<file path="config.mk">
export PLATFORM = asap7
export DESIGN_NAME = mem_rw_ctrl_flat
export DESIGN_NICKNAME = d
export VERILOG_FILES = /design/src/rtl/mem_rw_ctrl_pkg.sv /design/src/rtl/mem_rw_ctrl_if.sv /design/src/rtl/mem_rw_ctrl_rsp_fifo.sv /design/src/rtl/mem_rw_ctrl.sv /design/src/flat_wrapper.sv
export SDC_FILE = /design/constraint.sdc
export NUM_CORES = 1
export LEC_CHECK = 0
export BUFFER_PORTS_ARGS = -buffer_cell BUFx2_ASAP7_75t_R
export CORE_AREA = 1.2 1.2 21.3 21.5
export CORNER = BC
export CTS_CLUSTER_SIZE = 8
export DETAILED_ROUTE_END_ITERATION = 16
export DIE_AREA = 0 0 22.5 22.7
export PLACE_DENSITY = 0.77
export SLEW_MARGIN = 20
export SYNTH_ARGS = -nofsm -noshare
export SYNTH_HDL_FRONTEND = slang
export SYNTH_SLANG_ARGS = --single-unit
</file>
<file path="constraint.sdc">
# times in ps, capacitances in fF
create_clock -name clk -period 210 [get_ports clk]
set_clock_uncertainty 20 [all_clocks]
set_input_delay 10.5 -clock clk [delete_from_list [all_inputs] [get_ports clk]]
set_output_delay 10.5 -clock clk [all_outputs]
set_load 3 [all_outputs]
</file>
<file path="src/rtl/mem_rw_ctrl_pkg.sv">
`default_nettype none
// +--------------------------------------------------------------------------+
// | mem_pkg                                                                  |
// | Shared defaults, operation encoding and sizing helper for mem_rw_ctrl.   |
// | Rev 1.0                                                                  |
// +--------------------------------------------------------------------------+
package mem_pkg;

  localparam int DEF_DATA_W = 8;
  localparam int DEF_ADDR_W = 5;
  localparam int MAX_RD_LAT = 4;

  typedef enum logic {
    MEM_RD = 1'b0,
    MEM_WR = 1'b1
  } mem_op_e;

  // Response FIFO depth doubles as the read-credit limit.
  function automatic int rsp_depth(input int rd_lat);
    return rd_lat + 2;
  endfunction

endpackage
`default_nettype wire

</file>
<file path="src/rtl/mem_rw_ctrl_if.sv">
`default_nettype none
// +--------------------------------------------------------------------------+
// | mem_rw_ctrl_if                                                           |
// | Request (valid/ready) and response (valid/ready) channels of the memory. |
// | Rev 1.0                                                                  |
// +--------------------------------------------------------------------------+
interface mem_rw_ctrl_if
  import mem_pkg::*;
#(
  parameter int DATA_W = DEF_DATA_W,
  parameter int ADDR_W = DEF_ADDR_W
);

  logic              req_valid;
  logic              req_ready;
  logic              req_write;
  logic [ADDR_W-1:0] req_addr;
  logic [DATA_W-1:0] req_wdata;
  logic              rsp_valid;
  logic              rsp_ready;
  logic [DATA_W-1:0] rsp_data;
  logic              rsp_err;

  modport master (
    output req_valid, req_write, req_addr, req_wdata, rsp_ready,
    input  req_ready, rsp_valid, rsp_data, rsp_err
  );

  modport slave (
    input  req_valid, req_write, req_addr, req_wdata, rsp_ready,
    output req_ready, rsp_valid, rsp_data, rsp_err
  );

endinterface
`default_nettype wire

</file>
<file path="src/rtl/mem_rw_ctrl_rsp_fifo.sv">
`default_nettype none
// +--------------------------------------------------------------------------+
// | mem_rsp_fifo                                                             |
// | Small circular response FIFO; head is stable until popped.               |
// | Rev 1.0                                                                  |
// +--------------------------------------------------------------------------+
module mem_rsp_fifo #(
  parameter int WIDTH = 9,
  parameter int DEPTH = 3
) (
  input  wire logic             clk,
  input  wire logic             rst_,
  input  wire logic             i_push,
  input  wire logic [WIDTH-1:0] i_data,
  input  wire logic             i_pop,
  output logic      [WIDTH-1:0] o_head,
  output logic                  o_full,
  output logic                  o_empty
);

  localparam int PTR_W = (DEPTH > 1) ? $clog2(DEPTH) : 1;
  localparam int CNT_W = $clog2(DEPTH + 1);
  localparam logic [PTR_W-1:0] c_last_ptr = PTR_W'(DEPTH - 1);
  localparam logic [CNT_W-1:0] c_depth    = CNT_W'(DEPTH);

  logic [WIDTH-1:0] r_store [DEPTH];
  logic [PTR_W-1:0] r_wr_ptr;
  logic [PTR_W-1:0] r_rd_ptr;
  logic [CNT_W-1:0] r_count;
  logic [PTR_W-1:0] w_wr_ptr_nxt;
  logic [PTR_W-1:0] w_rd_ptr_nxt;

  // Depth need not be a power of two, so pointers wrap explicitly.
  assign w_wr_ptr_nxt = (r_wr_ptr == c_last_ptr) ? '0 : r_wr_ptr + 1'b1;
  assign w_rd_ptr_nxt = (r_rd_ptr == c_last_ptr) ? '0 : r_rd_ptr + 1'b1;

  assign o_full  = (r_count == c_depth);
  assign o_empty = (r_count == '0);
  assign o_head  = r_store[r_rd_ptr];

  always_ff @(posedge clk) begin
    if (!rst_) begin
      r_wr_ptr <= '0;
      r_rd_ptr <= '0;
      r_count  <= '0;
    end else begin
      if (i_push) r_wr_ptr <= w_wr_ptr_nxt;
      if (i_pop)  r_rd_ptr <= w_rd_ptr_nxt;
      if (i_push && !i_pop)      r_count <= r_count + 1'b1;
      else if (!i_push && i_pop) r_count <= r_count - 1'b1;
    end
  end

  always_ff @(posedge clk) begin
    if (i_push) r_store[r_wr_ptr] <= i_data;
  end

  always_ff @(posedge clk) begin
    if (rst_) begin
      a_no_overflow:  assert (!(i_push && o_full));
      a_no_underflow: assert (!(i_pop && o_empty));
    end
  end

endmodule
`default_nettype wire

</file>
<file path="src/rtl/mem_rw_ctrl.sv">
`default_nettype none
// +--------------------------------------------------------------------------+
// | mem_rw_ctrl                                                              |
// | Single-port memory with credit-limited reads and an in-order response    |
// | FIFO; reads of never-written words return zero with an error flag.      |
// | Rev 1.0                                                                  |
// +--------------------------------------------------------------------------+
module mem_rw_ctrl
  import mem_pkg::*;
#(
  parameter int DATA_W = DEF_DATA_W,
  parameter int ADDR_W = DEF_ADDR_W,
  parameter int RD_LAT = 1
) (
  input  wire logic     clk,
  input  wire logic     rst_,
  mem_rw_ctrl_if.slave  mem_if
);

  localparam int RSP_DEPTH = rsp_depth(RD_LAT);
  localparam int WORDS     = 2 ** ADDR_W;
  localparam int ENTRY_W   = DATA_W + 1;
  localparam int OUT_W     = $clog2(RSP_DEPTH + 1);
  localparam logic [OUT_W-1:0] c_rsp_depth = OUT_W'(RSP_DEPTH);

  generate
    if (RD_LAT < 1 || RD_LAT > MAX_RD_LAT) begin : g_bad_rd_lat
      $fatal(1, "mem_rw_ctrl: RD_LAT must lie within 1..4");
    end
  endgenerate

  logic [DATA_W-1:0]  r_mem [WORDS];
  logic [WORDS-1:0]   r_written;
  logic [OUT_W-1:0]   r_outstanding;

  mem_op_e            w_op;
  logic               w_req_fire;
  logic               w_wr_fire;
  logic               w_rd_fire;
  logic               w_rsp_fire;
  logic [ENTRY_W-1:0] w_rd_entry;
  logic               w_push;
  logic [ENTRY_W-1:0] w_push_entry;
  logic [ENTRY_W-1:0] w_head;
  logic               w_full;
  logic               w_empty;

  assign w_op             = mem_op_e'(mem_if.req_write);
  assign mem_if.req_ready = (r_outstanding < c_rsp_depth);
  assign w_req_fire       = mem_if.req_valid && mem_if.req_ready;
  assign w_wr_fire        = w_req_fire && (w_op == MEM_WR);
  assign w_rd_fire        = w_req_fire && (w_op == MEM_RD);
  assign w_rsp_fire       = mem_if.rsp_valid && mem_if.rsp_ready;

  // Entry layout is {err, data}; unwritten words read as zero with err set.
  always_comb begin
    w_rd_entry = {1'b1, {DATA_W{1'b0}}};
    if (r_written[mem_if.req_addr]) begin
      w_rd_entry = {1'b0, r_mem[mem_if.req_addr]};
    end
  end

  always_ff @(posedge clk) begin
    if (rst_ && w_wr_fire) r_mem[mem_if.req_addr] <= mem_if.req_wdata;
  end

  always_ff @(posedge clk) begin
    if (!rst_)          r_written <= '0;
    else if (w_wr_fire) r_written[mem_if.req_addr] <= 1'b1;
  end

  always_ff @(posedge clk) begin
    if (!rst_)                        r_outstanding <= '0;
    else if (w_rd_fire && !w_rsp_fire) r_outstanding <= r_outstanding + 1'b1;
    else if (!w_rd_fire && w_rsp_fire) r_outstanding <= r_outstanding - 1'b1;
  end

  // The FIFO write is the last latency stage, so RD_LAT-1 register stages precede it.
  generate
    if (RD_LAT <= 1) begin : g_direct
      assign w_push       = w_rd_fire;
      assign w_push_entry = w_rd_entry;
    end else begin : g_pipe
      localparam int STAGES = RD_LAT - 1;
      logic [STAGES-1:0]  r_vld;
      logic [ENTRY_W-1:0] r_ent [STAGES];

      always_ff @(posedge clk) begin
        if (!rst_) begin
          r_vld <= '0;
        end else begin
          r_vld[0] <= w_rd_fire;
          for (int s = 1; s < STAGES; s++) r_vld[s] <= r_vld[s-1];
        end
      end

      always_ff @(posedge clk) begin
        r_ent[0] <= w_rd_entry;
        for (int s = 1; s < STAGES; s++) r_ent[s] <= r_ent[s-1];
      end

      assign w_push       = r_vld[STAGES-1];
      assign w_push_entry = r_ent[STAGES-1];
    end
  endgenerate

  mem_rsp_fifo #(
    .WIDTH (ENTRY_W),
    .DEPTH (RSP_DEPTH)
  ) u_rsp_fifo (
    .clk     (clk),
    .rst_    (rst_),
    .i_push  (w_push),
    .i_data  (w_push_entry),
    .i_pop   (w_rsp_fire),
    .o_head  (w_head),
    .o_full  (w_full),
    .o_empty (w_empty)
  );

  assign mem_if.rsp_valid = !w_empty;
  assign mem_if.rsp_data  = w_empty ? '0 : w_head[DATA_W-1:0];
  assign mem_if.rsp_err   = !w_empty && w_head[ENTRY_W-1];

  // A full FIFO means every credit is held by a queued response.
  always_ff @(posedge clk) begin
    if (rst_) begin
      a_credit_match: assert (!w_full || (r_outstanding == c_rsp_depth));
    end
  end

endmodule
`default_nettype wire

</file>
<file path="src/flat_wrapper.sv">
// flat-port wrapper written by rule: the top's interface ports become plain ports
module mem_rw_ctrl_flat import mem_pkg::*;
#(
  parameter int DATA_W = DEF_DATA_W,
  parameter int ADDR_W = DEF_ADDR_W,
  parameter int RD_LAT = 1
)
  (clk, rst_, mem_if_req_valid, mem_if_req_write, mem_if_req_addr, mem_if_req_wdata, mem_if_rsp_ready, mem_if_req_ready, mem_if_rsp_valid, mem_if_rsp_data, mem_if_rsp_err);
  mem_rw_ctrl_if #(.DATA_W(DATA_W), .ADDR_W(ADDR_W)) mem_if_i ();
  input  wire logic clk;
  input  wire logic rst_;
  input wire logic [$bits(mem_if_i.req_valid)-1:0] mem_if_req_valid;
  input wire logic [$bits(mem_if_i.req_write)-1:0] mem_if_req_write;
  input wire logic [$bits(mem_if_i.req_addr)-1:0] mem_if_req_addr;
  input wire logic [$bits(mem_if_i.req_wdata)-1:0] mem_if_req_wdata;
  input wire logic [$bits(mem_if_i.rsp_ready)-1:0] mem_if_rsp_ready;
  output wire logic [$bits(mem_if_i.req_ready)-1:0] mem_if_req_ready;
  output wire logic [$bits(mem_if_i.rsp_valid)-1:0] mem_if_rsp_valid;
  output wire logic [$bits(mem_if_i.rsp_data)-1:0] mem_if_rsp_data;
  output wire logic [$bits(mem_if_i.rsp_err)-1:0] mem_if_rsp_err;
  assign mem_if_i.req_valid = mem_if_req_valid;
  assign mem_if_i.req_write = mem_if_req_write;
  assign mem_if_i.req_addr = mem_if_req_addr;
  assign mem_if_i.req_wdata = mem_if_req_wdata;
  assign mem_if_i.rsp_ready = mem_if_rsp_ready;
  assign mem_if_req_ready = mem_if_i.req_ready;
  assign mem_if_rsp_valid = mem_if_i.rsp_valid;
  assign mem_if_rsp_data = mem_if_i.rsp_data;
  assign mem_if_rsp_err = mem_if_i.rsp_err;
  mem_rw_ctrl #(.DATA_W(DATA_W), .ADDR_W(ADDR_W), .RD_LAT(RD_LAT)) u_core (.clk(clk), .rst_(rst_), .mem_if(mem_if_i));
endmodule
</file>
Word level (Yosys, flattened, before mapping)

Memories as Yosys holds them, arrays and structs flattened. A register that Yosys moved wholly into a read port is not among the register bits.
Index checks and enable logic that the tools add are counted.

Flip-flop bits (word level): 40
Memory bits (writable): 283
Word-level logic and storage cells: 52
Memories kept: 2

$lt $le $gt $ge: 3
Equal/unequal tests: 2
Bitwise operators: 2
Reduce and logical (&&, ||, !) cells: 14
Mux-type cells: 18
$add $sub $neg: 6

Memory list:

| name                      | depth | width | rd ports | clocked after Yosys merged registers in | wr ports | line                       | source |
|---|---|---|---|---|---|---|---|
| u_core.r_mem              | 32    | 8     | 1        | 0                                       | 1        | mem_rw_ctrl.sv:32          | `logic [DATA_W-1:0] r_mem [WORDS];` |
| u_core.u_rsp_fifo.r_store | 3     | 9     | 1        | 1                                       | 1        | mem_rw_ctrl_rsp_fifo.sv:26 | `logic [WIDTH-1:0] r_store [DEPTH];` |

Operators by type and width:

| cell                                                                          | number |
|---|---|
| 32-bit OR                                                                     | 1 |
| 2-bit two-way mux                                                             | 8 |
| 1-bit logical AND                                                             | 9 |
| 9-bit two-way mux                                                             | 1 |
| 2-bit by 1-bit adder with 2-bit output (second input constant)                | 4 |
| 8-bit two-way mux                                                             | 1 |
| 5-bit by 6-bit less-than comparator with 1-bit output (second input constant) | 1 |
| 1-bit two-way mux                                                             | 6 |
| 1-bit binary-select mux with 5-bit select                                     | 1 |
| 1-bit demux with 5-bit select                                                 | 1 |
| 5-bit by 1-bit >= comparator with 1-bit output (second input constant)        | 1 |
| 2-bit equality test (second input constant)                                   | 2 |
| 2-bit by 1-bit subtractor with 2-bit output (second input constant)           | 2 |
| 1-bit logical NOT                                                             | 3 |
| 2-bit logical NOT                                                             | 1 |
| 2-bit less-than comparator (second input constant)                            | 1 |
| 2-bit nonzero test                                                            | 1 |
| 1-bit inverter                                                                | 1 |

Depth between registers and ports, before layout

Gate-level depths: netlist of the first run.

Word-level depth: 7
Mapped depth: 9

Hierarchy

Synthesis of the first run repeated with hierarchy kept, for this count alone.

Cells, all modules: 1704
Area, all modules: 223.409 um^2

By module, submodules not included:

| module       | times used | seq. area each (um^2) | cells each | area an instance (um^2) |
|---|---|---|---|---|
| mem_rw_ctrl  | 1          | 84.564                | 1529       | 200.708 |
| mem_rsp_fifo | 1          | 10.206                | 175        | 22.701 |

Worst setup path before layout of the first run

Ideal clock, no wire load.

Path type: register to register
Start: register u_core.r_outstanding[0]
End: memory u_core.r_mem[31][6] in the netlist's numbering
Period minus slack after synthesis: 238.1 ps
Slack: -28.1 ps
Data arrival time: 203.1 ps
Required time: 174.9 ps
Buffers on the path: 1
Stages on the path, launching flop included: 8
Path through: DFFHQNx1 -> OA21x2 -> AND3x2 -> AND4x2 -> NAND2x1 -> BUFx4f -> NAND2x1 -> OA21x2

Cells in the longest elaborated chain, start to end: 6

RTL lines:

| element                                 | line              | source |
|---|---|---|
| from (decl)                             | mem_rw_ctrl.sv:34 | `logic [OUT_W-1:0] r_outstanding;` |
| from (signal assigned)                  | mem_rw_ctrl.sv:74 | `else if (w_rd_fire && !w_rsp_fire) r_outstanding <= r_outstanding + 1'b1;` |
| from (signal assigned)                  | mem_rw_ctrl.sv:75 | `else if (!w_rd_fire && w_rsp_fire) r_outstanding <= r_outstanding - 1'b1;` |
| 2-bit less-than comparator              | mem_rw_ctrl.sv:49 | `assign mem_if.req_ready = (r_outstanding < c_rsp_depth);` |
| 1-bit logical AND                       | mem_rw_ctrl.sv:50 | `assign w_req_fire = mem_if.req_valid && mem_if.req_ready;` |
| 1-bit logical AND                       | mem_rw_ctrl.sv:51 | `assign w_wr_fire = w_req_fire && (w_op == MEM_WR);` |
| 1-bit logical AND                       | mem_rw_ctrl.sv:64 | `if (rst_ && w_wr_fire) r_mem[mem_if.req_addr] <= mem_if.req_wdata;` |
| 1-bit two-way mux                       | mem_rw_ctrl.sv:64 |  |
| 1-bit two-way mux (implied by the code) | mem_rw_ctrl.sv:64 |  |
| to (decl)                               | mem_rw_ctrl.sv:32 |  |

No other way between the ends.

==> reports/metrics.yaml, run 1 <==
final_layout:
  final_util_pct: 64.1
  finalInstanceArea_sq_um: 256
  diodes: 0
  nets: 1841
  drive_gt1_share_pct: 38.7
  fillers: 1857
  fin_cells: 1972
  area_growth_pct: 16.6
global_routing:
  gr-total-overflow: 0
  grt_first_pass_wirelength_um: 7030
  busiest_layer: "M2"
  grt_use_m3_pct: 20.7
  grt_max_degree: 33
  grt_pass1_vias: 13200
  gr-usage-m4_pct: 2.66
  m2_usage_pct: 26.6
  grt_use_total_pct: 10.6
sta:
  totalNegativeSetupSlack_ps: -1449
  slew_viol_final: 0
  timing.final.crit_period_ps: 235
  rsz0062_at_grt: "true"
  relSlewSlack_pct: 63.2
  tightest_slew_ps: 118
  max_freq_ghz: 4.25
  hold_violations: 0
  setup_violations: 229
  post-route-period-util_pct: 112
  finalWorstSetupSlack_ps: -25.1
place:
  post-place-cells: 1793
  postPlaceCellArea_sq_um: 227
  dp_hpwl_um: 2990
  gp_congestion: 0.583
  io_buffers: 28
setup_path:
  critPathMaxStageDelay_ps: 46
  worstPathRequired_ps: 180
  slowest_stage: "DFFHQNx1"
  crit_arrival_ps: 205
  end_kind: "primary output"
  cp-start-kind: "flop"
  crit_path_max_fanout: 4
  path_buf_inv: 2
  path_delay_family: "flip-flops"
  critPathKind: "flop to primary output"
  crit_chain: "BUFx3, NAND2x1, OA211x2, OA21x2, BUFx6f"
clock_tree:
  cts_sinks: 325
  root_buffer: "BUFx4"
  htreeDepth: 2
  cts_buffer_depth: 3
  cts_tree: "done"
  clk_latency_ps: 74
  cts_buffers: 46
  path_clk_slew_ps: 10
yosys:
  yosysWarnings: 1
  synth_top_area_cell: "DFFHQNx1"
  synth_flop_cell: "DFFHQNx1"
  syn_area_sq_um: 220
  synth_fp_nets: 1658
  syn-instance-count: 1640
  yosysSeqAreaShare_pct: 43.1
  ys_types: 30
  ys_ff_latch: 325
  synthTopCellsByArea: "DFFHQNx1 43%, AO21x1 9.9%, NOR2x1 9.9%"
  synth.avg_cell_area_sq_um: 0.134
  synthArstFlopShare_pct: 0
  synth_top_area_share_pct: 43.1
detailed_routing:
  via_per_inst: 7.87
  drt_iter0_drc: 232
  drc_errors: 0
  routed_wl_um: 5130
  dr.pass1.iters: 4
  wl_per_cell_um: 2.60
  num_vias: 15500
  ant_nets: 0
pwr:
  p_leak_nw: 186
  peakVddDrop_mv: 7.77
  p_total_w: 0.00612
  pwr_density_cell_nw_per_um2: 23900
floorplan:
  die_x_um: 22.5
  core_area_sq_um: 400
  dieArea_sq_um: 511
  start_util_pct: 54.9
  pin_count: 29
  std_cell_rows: 74
  fp.dieH_um: 22.7
run_status:
  status: "complete, but fails checks"
  failed_checks: "negative setup slack"
hold_path:
  hp-class: "input port to flop"
job:
  maxCapViolations: 0
==> kinds of logic after synthesis <==
logic type / synth area share, %
AO/OA/AOI/OAI: 27.0
AND/OR/NAND/NOR: 22.7
XOR/XNOR: 0.292
flip-flops: 43.1
buffers and inverters: 6.90
==> path summary, 6_finish.rpt <==
| path | start | end | slack, ps | depth (start not counted) |
|---|---|---|---|---|
| worst max-delay path | flop | mem_if_rsp_data[2] | -25 | 5 |
| worst min-delay path | mem_if_req_wdata[0] | u_core.r_mem[11][0] | 3 | 5 |
| worst max register to register | u_core.r_outstanding[1] | u_core.r_mem[31][4] | -16 | 7 |
| worst min register to register | u_core.r_written[15] | u_core.r_written[15] | 16 | 1 |
==> power breakdown <==
group | switching, W | leakage [nW] | total [W] | internal, W
logic | 0.000528 | 134 | 0.00121 | 0.000687
clock network | 0.000803 | 7.05 | 0.00180 | 0.000992
registers | 0.000275 | 45.0 | 0.00311 | 0.00283
==> cell usage in the layout (no fill, tap or decap), drive strengths merged <==
| cell | n |
|---|---|
| NAND3 | 1 |
| INV | 59 |
| AOI22 | 71 |
| OR3 | 2 |
| AND4 | 40 |
| OA211 | 18 |
| NOR2 | 254 |
| OR4 | 5 |
| AND2 | 36 |
| NAND2 | 98 |
| DFFHQN | 325 |
| AO21 | 258 |
| OAI21 | 126 |
| OR2 | 124 |
| OA21 | 83 |
| BUF | 299 |
| AOI21 | 9 |
| XNOR2 | 4 |
| AND3 | 12 |
==> metal layers <==
layer / up-vias / routed length (um) / share of wire [%]
M1: 5869 / - / -
M2: 8514 / 1890 / 37
M3: 1030 / 2510 / 49
M4: 112 / 610 / 12
M5: 2 / 114 / 2.2
M6: 0 / 1 / 0.019
M7: - / 0 / 0
==> stage by stage <==
step                hold slack (ps)  setup WS (ps)
finish                         2.97          -25.1
floorplan                     -6.54          -19.5
global placement               13.7          -4.74
detailed placement             13.9          -5.99
CTS                           0.917          -28.0
global route                   1.03          -34.2
==> final cells by class <==
cell class	instances	area, sq um	share of cell area (%)
clock inverter	1	0.0729	0.0284
timing repair buffer	251	26.5	10.3
tap	148	4.32	1.68
clock buffer	48	8.09	3.16
multi-input combinational	1141	120	46.8
inverter	58	2.60	1.01
sequential	325	94.8	37.0
==> state kept, by name (all words and copies together) (netlist names), named ones only <==
register	count
u_core.r_written	32
u_core.u_rsp_fifo.r_rd_ptr	2
u_core.r_mem	256
u_core.u_rsp_fifo.r_count	2
u_core.r_outstanding	2
u_core.u_rsp_fifo.r_store	27
u_core.u_rsp_fifo.r_wr_ptr	2
==> tightest hold or removal path, cell delays in order <==
cell and delay, ps:
BUFx2 10, BUFx2 12, BUFx2 12, BUFx2 36, AO21x1 25
==> Yosys cell counts (9+ instances only) <==
master and instances:
OA21x2 83, NAND2x1 96, OR2x2 124, BUFx2 71
OAI21x1 126, OA211x2 18, INVx1 56, DFFHQNx1 325
AO21x1 250, AOI21x1 9, AND4x1 35, AND2x4 11
BUFx3 51, AOI22x1 71, NOR2x1 249, AND3x1 11
==> timing repair <==
item | CTS | global route
hold endpoints to repair | 307 | 0
pin swaps | 21 | 29
setup buffers | 7 | 17
endpoints found under the setup margin | 55 | 240
hold buffers | 52 | 0
cloned | 6 | 48
resized for setup | 37 | 194
Power figures use the tool's default switching activity.
==> run 2: changes to the inputs <==
--- a/config.mk
+++ b/config.mk
@@ -6,12 +6,14 @@
 export NUM_CORES = 1
 export LEC_CHECK = 0
 export BUFFER_PORTS_ARGS = -buffer_cell BUFx2_ASAP7_75t_R
-export CORE_AREA = 1.2 1.2 21.3 21.5
+export CELL_PAD_IN_SITES_DETAIL_PLACEMENT = 1
+export CELL_PAD_IN_SITES_GLOBAL_PLACEMENT = 1
+export CORE_AREA = 1.2 1.2 23.2 23.4
 export CORNER = BC
 export CTS_CLUSTER_SIZE = 8
 export DETAILED_ROUTE_END_ITERATION = 16
-export DIE_AREA = 0 0 22.5 22.7
-export PLACE_DENSITY = 0.77
+export DIE_AREA = 0 0 24.4 24.6
+export PLACE_DENSITY = 0.78
 export SLEW_MARGIN = 20
 export SYNTH_ARGS = -nofsm -noshare
 export SYNTH_HDL_FRONTEND = slang
==> reports/metrics.yaml, run 2 (same netlist as run 1, synthesis figures left out) <==
detailed_routing:
  dr.pass1.iters: 4  # unchanged
  drc_errors: 0  # unchanged
  drt_iter0_drc: 288  # +24%
  ant_nets: 0  # unchanged
  wl_per_cell_um: 2.96  # +14%
  via_per_inst: 7.98  # +1.3%
  routed_wl_um: 5960  # +16%
  num_vias: 16100  # +3.4%
job:
  maxCapViolations: 0  # unchanged
sta:
  post-route-period-util_pct: 110  # -1.9 points
  setup_violations: 257  # +12%
  timing.final.crit_period_ps: 231  # -3.99 ps
  hold_violations: 0  # unchanged
  slew_viol_final: 0  # unchanged
  rsz0062_at_grt: "true"
  fin_hold_ws_ps: 1.81  # -1.15 ps
  tightest_slew_ps: 133  # +15.6 ps
  max_freq_ghz: 4.33  # +1.7%
  finalWorstSetupSlack_ps: -21.1  # +3.99 ps
  relSlewSlack_pct: 58.4  # -4.9 points
final_layout:
  largest_reg_flops: 256  # unchanged
  regMostFlops: "u_core.r_mem"
  finalInstanceArea_sq_um: 269  # +5.0%
  final_common_cell: "DFFHQNx1"
  reg.largest.list: "u_core.r_mem x256, u_core.r_written x32, u_core.u_rsp_fifo.r_store x27"
  drive_gt1_share_pct: 41.7  # +3.0 points
  fin_cells: 2012  # +2.0%
  diodes: 0  # unchanged
  nets: 1867  # +1.4%
  mostFrequentLayoutCells: "324 x DFFHQNx1, 250 x AO21x1, 135 x NOR2x1"
  area_growth_pct: 22.5
clock_tree:
  clk_latency_ps: 74  # about the same
  cts_sinks: 325  # unchanged
  cts_buffer_depth: 3  # unchanged
  root_buffer: "BUFx8"
  cts_buffers: 46  # unchanged
  cts_tree: "done"
  path_clk_slew_ps: 8  # -2 ps
  htreeDepth: 2  # unchanged
floorplan:
  fp.dieH_um: 24.6  # +8.4%
  std_cell_rows: 81  # +9.5%
  start_util_pct: 45.9  # -9.1 points
  die_x_um: 24.4  # +8.4%
  pin_count: 29  # unchanged
  dieArea_sq_um: 600  # +18%
  core_area_sq_um: 479  # +20%
place:
  io_buffers: 28  # unchanged
  dp_hpwl_um: 3320  # +11%
  post-place-cells: 1816  # +1.3%
  postPlaceCellArea_sq_um: 229  # +0.68%
  gp_congestion: 0.558  # -4.4%
setup_path:
  path_delay_family: "compound AO/OA/AOI/OAI gates"
  worstPathRequired_ps: 180  # about the same
  path_buf_inv: 2  # unchanged
  slowest_stage: "DFFHQNx1"
  end_kind: "primary output"
  critPathKind: "flop to primary output"
  cp-start-kind: "flop"
  crit_path_max_fanout: 18  # +14
  crit_arrival_ps: 201  # -4 ps
  critPathMaxStageDelay_ps: 38  # -9 ps
  cpMostUsedCell: "BUFx6f"
  crit_chain: "BUFx6f, NAND2x1, OA211x2, OA21x2, BUFx6f"
run_status:
  status: "complete, but fails checks"
  failed_checks: "negative setup slack"
pwr:
  pwr_density_cell_nw_per_um2: 27400  # +15%
  p_leak_nw: 203  # +9.2%
  p_total_w: 0.00738  # +21%
  peakVddDrop_mv: 15.9  # +100%
global_routing:
  grt_pass1_vias: 14200  # +7.6%
  grt_use_total_pct: 10.3  # -0.37 points
  gr-total-overflow: 0  # unchanged
  grt_first_pass_wirelength_um: 7860  # +12%
  grt_max_degree: 33  # unchanged
hold_path:
  hp-class: "input port to flop"
-- run 2: cell types whose count changed in the layout (fill, tap and decap cells not counted), sizes merged --
| cell | before | now |
|---|---|---|
| AND2 | 36 | 39 |
| AND4 | 40 | 38 |
| BUF | 299 | 322 |
| OR2 | 124 | 126 |
-- run 2: worst paths after layout --
kind                      startpoint  cells past startpoint                    to  slack (ps)
max                             flop                      5    mem_if_rsp_data[2]         -21
min              mem_if_req_wdata[2]                      6    u_core.r_mem[9][2]           2
max reg2reg  u_core.r_outstanding[1]                      8   u_core.r_mem[28][5]         -20
min reg2reg     u_core.r_written[12]                      1  u_core.r_written[12]          17
-- run 2: final cells by class --
cell class	instances	area (sq um)
clock buffers	48	14.6
clock inverters	1	0.146
fillers	3032	210
inverters	58	2.60
multi-input cells	1144	123
flip-flops and latches	325	94.8
well taps	162	4.72
repair buffers	274	29.8
-- run 2: power by group --
group | leakage (nW) | switching [W] | internal [W]
sequential | 45.0 | 0.000288 | 0.00285
clock | 14.8 | 0.00103 | 0.00196
combinational | 143 | 0.000540 | 0.000705
-- run 2: tightest hold or removal path, stage by stage --
cell and delay, ps:
BUFx2 10, BUFx2 12, BUFx2 12, BUFx2 12, BUFx2 24, AO21x1 22
-- run 2: repair_timing --
action                                 in CTS  in global routing
resized for setup                          68                229
pin swaps                                  10                 21
endpoints found under the hold margin     306                  0
gates cloned                               14                 42
hold buffers                               54                  0
setup endpoints to repair                 138                273
setup buffers                              10                 28
-- run 2: metrics by stage --
stage                     util [%]  setup slack (ps)  setup TNS (ps)
after global placement        47.7             -11.1            -551
after floorplan                  -             -19.5           -2438
final                         56.2             -21.1           -2161
after global routing          56.2             -27.6           -2886
after detailed placement      47.7             -13.2            -895
after CTS                     52.6             -23.3            -457
-- run 2: metal layers --
layer / wire length, um / part of all wire, % / vias to the layer above / GRT usage (%)
M1: - / - / 5920 / -
M2: 2260 / 38 / 9130 / 25.1
M3: 3060 / 51 / 895 / 20.8
M4: 511 / 8.6 / 107 / 1.82
M5: 122 / 2.0 / 0 / 2.22
M6: 0 / 0 / 0 / 0
M7: 0 / 0 / - / 0
==> run 3: changes to the inputs <==
--- a/config.mk
+++ b/config.mk
@@ -13,8 +13,10 @@
 export CTS_CLUSTER_SIZE = 8
 export DETAILED_ROUTE_END_ITERATION = 16
 export DIE_AREA = 0 0 24.4 24.6
+export GPL_TIMING_DRIVEN = 0
 export PLACE_DENSITY = 0.78
 export SLEW_MARGIN = 20
 export SYNTH_ARGS = -nofsm -noshare
 export SYNTH_HDL_FRONTEND = slang
 export SYNTH_SLANG_ARGS = --single-unit
+export TNS_END_PERCENT = 50
==> reports/metrics.yaml, run 3 (same netlist as run 1, synthesis figures left out) <==
detailed_routing:
  drt_iter0_drc: 350  # +22%
  routed_wl_um: 6680  # +12%
  wl_m2_um: 2420  # +6.8%
  drc_errors: 0  # unchanged
  ant_nets: 0  # unchanged
  dr_wl_m4_um: 697  # +36%
  via_per_inst: 8.04  # +0.75%
  wl_per_cell_um: 3.24  # +9.5%
  dr.pass1.iters: 4  # unchanged
  num_vias: 16600  # +3.1%
  route.m3.wl_um: 3430  # +12%
setup_path:
  worstPathRequired_ps: 254  # +75 ps
  critPathKind: "flop to flop"
  critPathMaxStageDelay_ps: 42  # +4 ps
  rrSetupSlack_ps: -30  # -10 ps
  path_buf_inv: 2  # unchanged
  reg2regPathDepth: 8  # unchanged
  slowest_stage: "DFFHQNx1"
  crit_start: "u_core.r_outstanding[1]"
  regToRegEndpoint: "u_core.r_mem[25][5]"
  rr_startpoint: "u_core.r_outstanding[1]"
  cpMostUsedCell: "BUFx6f"
  worst-path-stages: 8  # +3
  cp-start-kind: "flop"
  crit_chain: "OA21x2, AND3x4, BUFx6f, AND4x2, AND2x4, BUFx6f, NOR2x1, AO21x1"
  crit_path_max_fanout: 5  # -13
  crit_arrival_ps: 284  # +84 ps
  path_delay_family: "simple AND/OR/NAND/NOR gates"
  end_kind: "flop"
global_routing:
  grt_use_total_pct: 13.0  # +2.7 points
  grt_first_pass_wirelength_um: 9400  # +20%
  grt_pass1_vias: 15100  # +6.0%
  gr-total-overflow: 0  # unchanged
  grt_max_degree: 12  # -64%
pwr:
  peakVddDrop_mv: 13.7  # -14%
  pwr_density_cell_nw_per_um2: 27200  # -0.63%
  p_leak_nw: 215  # +5.9%
sta:
  slew_viol_final: 0  # unchanged
  tightest_slew_ps: 83.8  # -49.4 ps
  max_freq_ghz: 4.16  # -3.8%
  rsz0062_at_grt: "true"
  finalWorstSetupSlack_ps: -30.3  # -9.16 ps
  post-route-period-util_pct: 114  # +4.4 points
  setup_violations: 291  # +13%
  timing.final.crit_period_ps: 240  # +9.16 ps
  relSlewSlack_pct: 73.8  # +15 points
  totalNegativeSetupSlack_ps: -5168  # -3007 ps
  hold_violations: 0  # unchanged
final_layout:
  fillers: 3092  # +2.0%
  largest_reg_flops: 256  # unchanged
  regMostFlops: "u_core.r_mem"
  reg.largest.list: "u_core.r_mem x256, u_core.r_written x32, u_core.u_rsp_fifo.r_store x27"
  final_common_cell: "DFFHQNx1"
  drive_gt1_share_pct: 42.0  # +0.34 points
  nets: 1913  # +2.5%
  diodes: 0  # unchanged
  area_growth_pct: 25.3
  mostFrequentLayoutCells: "324 x DFFHQNx1, 250 x AO21x1, 148 x NOR2x1, 148 x BUFx2, 126 x OAI21x1"
floorplan:
  die_x_um: 24.4  # unchanged
  start_util_pct: 45.9  # unchanged
  fp.dieH_um: 24.6  # unchanged
  pin_count: 29  # unchanged
  dieArea_sq_um: 600  # unchanged
  std_cell_rows: 81  # unchanged
  core_area_sq_um: 479  # unchanged
clock_tree:
  htreeDepth: 2  # unchanged
  path_clk_slew_ps: 8  # about the same
  cts_sinks: 325  # unchanged
  clk_latency_ps: 75  # about the same
  root_buffer: "BUFx8"
  cts_buffer_depth: 3  # unchanged
  cts_buffers: 46  # unchanged
  cts_tree: "done"
hold_path:
  holdPathEnd: "u_core.r_mem[1][7]"
  holdCritStartpoint: "mem_if_req_wdata[7]"
  min_path_cells: 7  # +1
  hp-class: "input port to flop"
run_status:
  failed_checks: "negative setup slack"
  status: "complete, but fails checks"
job:
  maxCapViolations: 0  # unchanged
place:
  io_buffers: 25  # -11%
  gp_congestion: 0.597  # +7.1%
  post-place-ws_ps: -47.2  # -34.1 ps
  dp_hpwl_um: 4290  # +29%
==> run 3: cell types whose count changed in the layout (fill, tap and decap cells not counted), moves of 10 or more <==
cell,previous run,this run
AND2x6,10,0
BUFx12f,0,28
NOR2x2,119,106
NOR2x1,135,148
BUFx2,76,148
AND2x4,21,11
BUFx3,76,41
==> run 3: power breakdown <==
| part | total (W) | switching, W | internal, W |
|---|---|---|---|
| sequential | 0.00314 | 0.000290 | 0.00285 |
| combinational | 0.00127 | 0.000571 | 0.000702 |
| clock | 0.00308 | 0.00104 | 0.00204 |
==> run 3: through the flow <==
| stage | cell area, sq um | std cells | hold WS [ps] | utilization [%] | power (W) |
|---|---|---|---|---|---|
| after floorplan | 222 | 1640 | -6.54 | - | 0.00410 |
| after global placement | 229 | 1827 | 10.6 | 47.7 | 0.00426 |
| after detailed placement | 229 | 1827 | 10.5 | 47.7 | 0.00428 |
| after CTS | 267 | 2043 | 0.0625 | 55.8 | 0.00742 |
| after global routing | 275 | 2059 | 1.19 | 57.4 | 0.00764 |
| final | 275 | 2059 | 3.56 | 57.4 | 0.00749 |
==> run 3: worst register-to-register path, delay by kind of cell (launching register included) <==
| family | cells | stage delay [ps] |
|---|---|---|
| simple gates | 4 | 88 |
| compound gates | 2 | 42 |
| flops | 1 | 42 |
| buf+inv | 2 | 40 |
==> run 3: per-layer routing <==
| layer | share of wire, % | vias to the layer above | GRT usage (%) |
|---|---|---|---|
| M7 | 0 | - | 0 |
| M6 | 0 | 0 | 0 |
| M5 | 2.0 | 0 | 1.96 |
| M4 | 10 | 128 | 3.19 |
| M3 | 51 | 983 | 27.6 |
| M2 | 36 | 9450 | 30.1 |
| M1 | - | 5989 | - |
==> run 3: worst max path at each step <==
stage	to	slack, ps
after global placement	u_core.r_mem[1][6]	-47
final	u_core.r_mem[25][5]	-30
after detailed placement	u_core.r_mem[1][6]	-47
after CTS	mem_if_rsp_data[5]	-28
after floorplan	u_core.r_mem[21][6]	-20
after global routing	mem_if_rsp_data[5]	-34
==> run 3: cell type report <==
cell class | count | area (sq um) | area share, %
flip-flops and latches | 325 | 94.8 | 34.4
clock buffers | 50 | 15.2 | 5.53
multi-input cells | 1120 | 118 | 42.9
plain buffers | 134 | 16.9 | 6.14
inverters | 58 | 2.57 | 0.932
well taps | 162 | 4.72 | 1.72
repair buffers | 210 | 23.2 | 8.41
==> run 3: what timing repair did <==
item,in CTS,in global routing
hold buffers,72,0
setup buffers,74,11
endpoints found under the setup margin,326,318
endpoints found under the hold margin,314,0
gates cloned,21,8
gates resized for setup,194,121
pin swaps,35,8
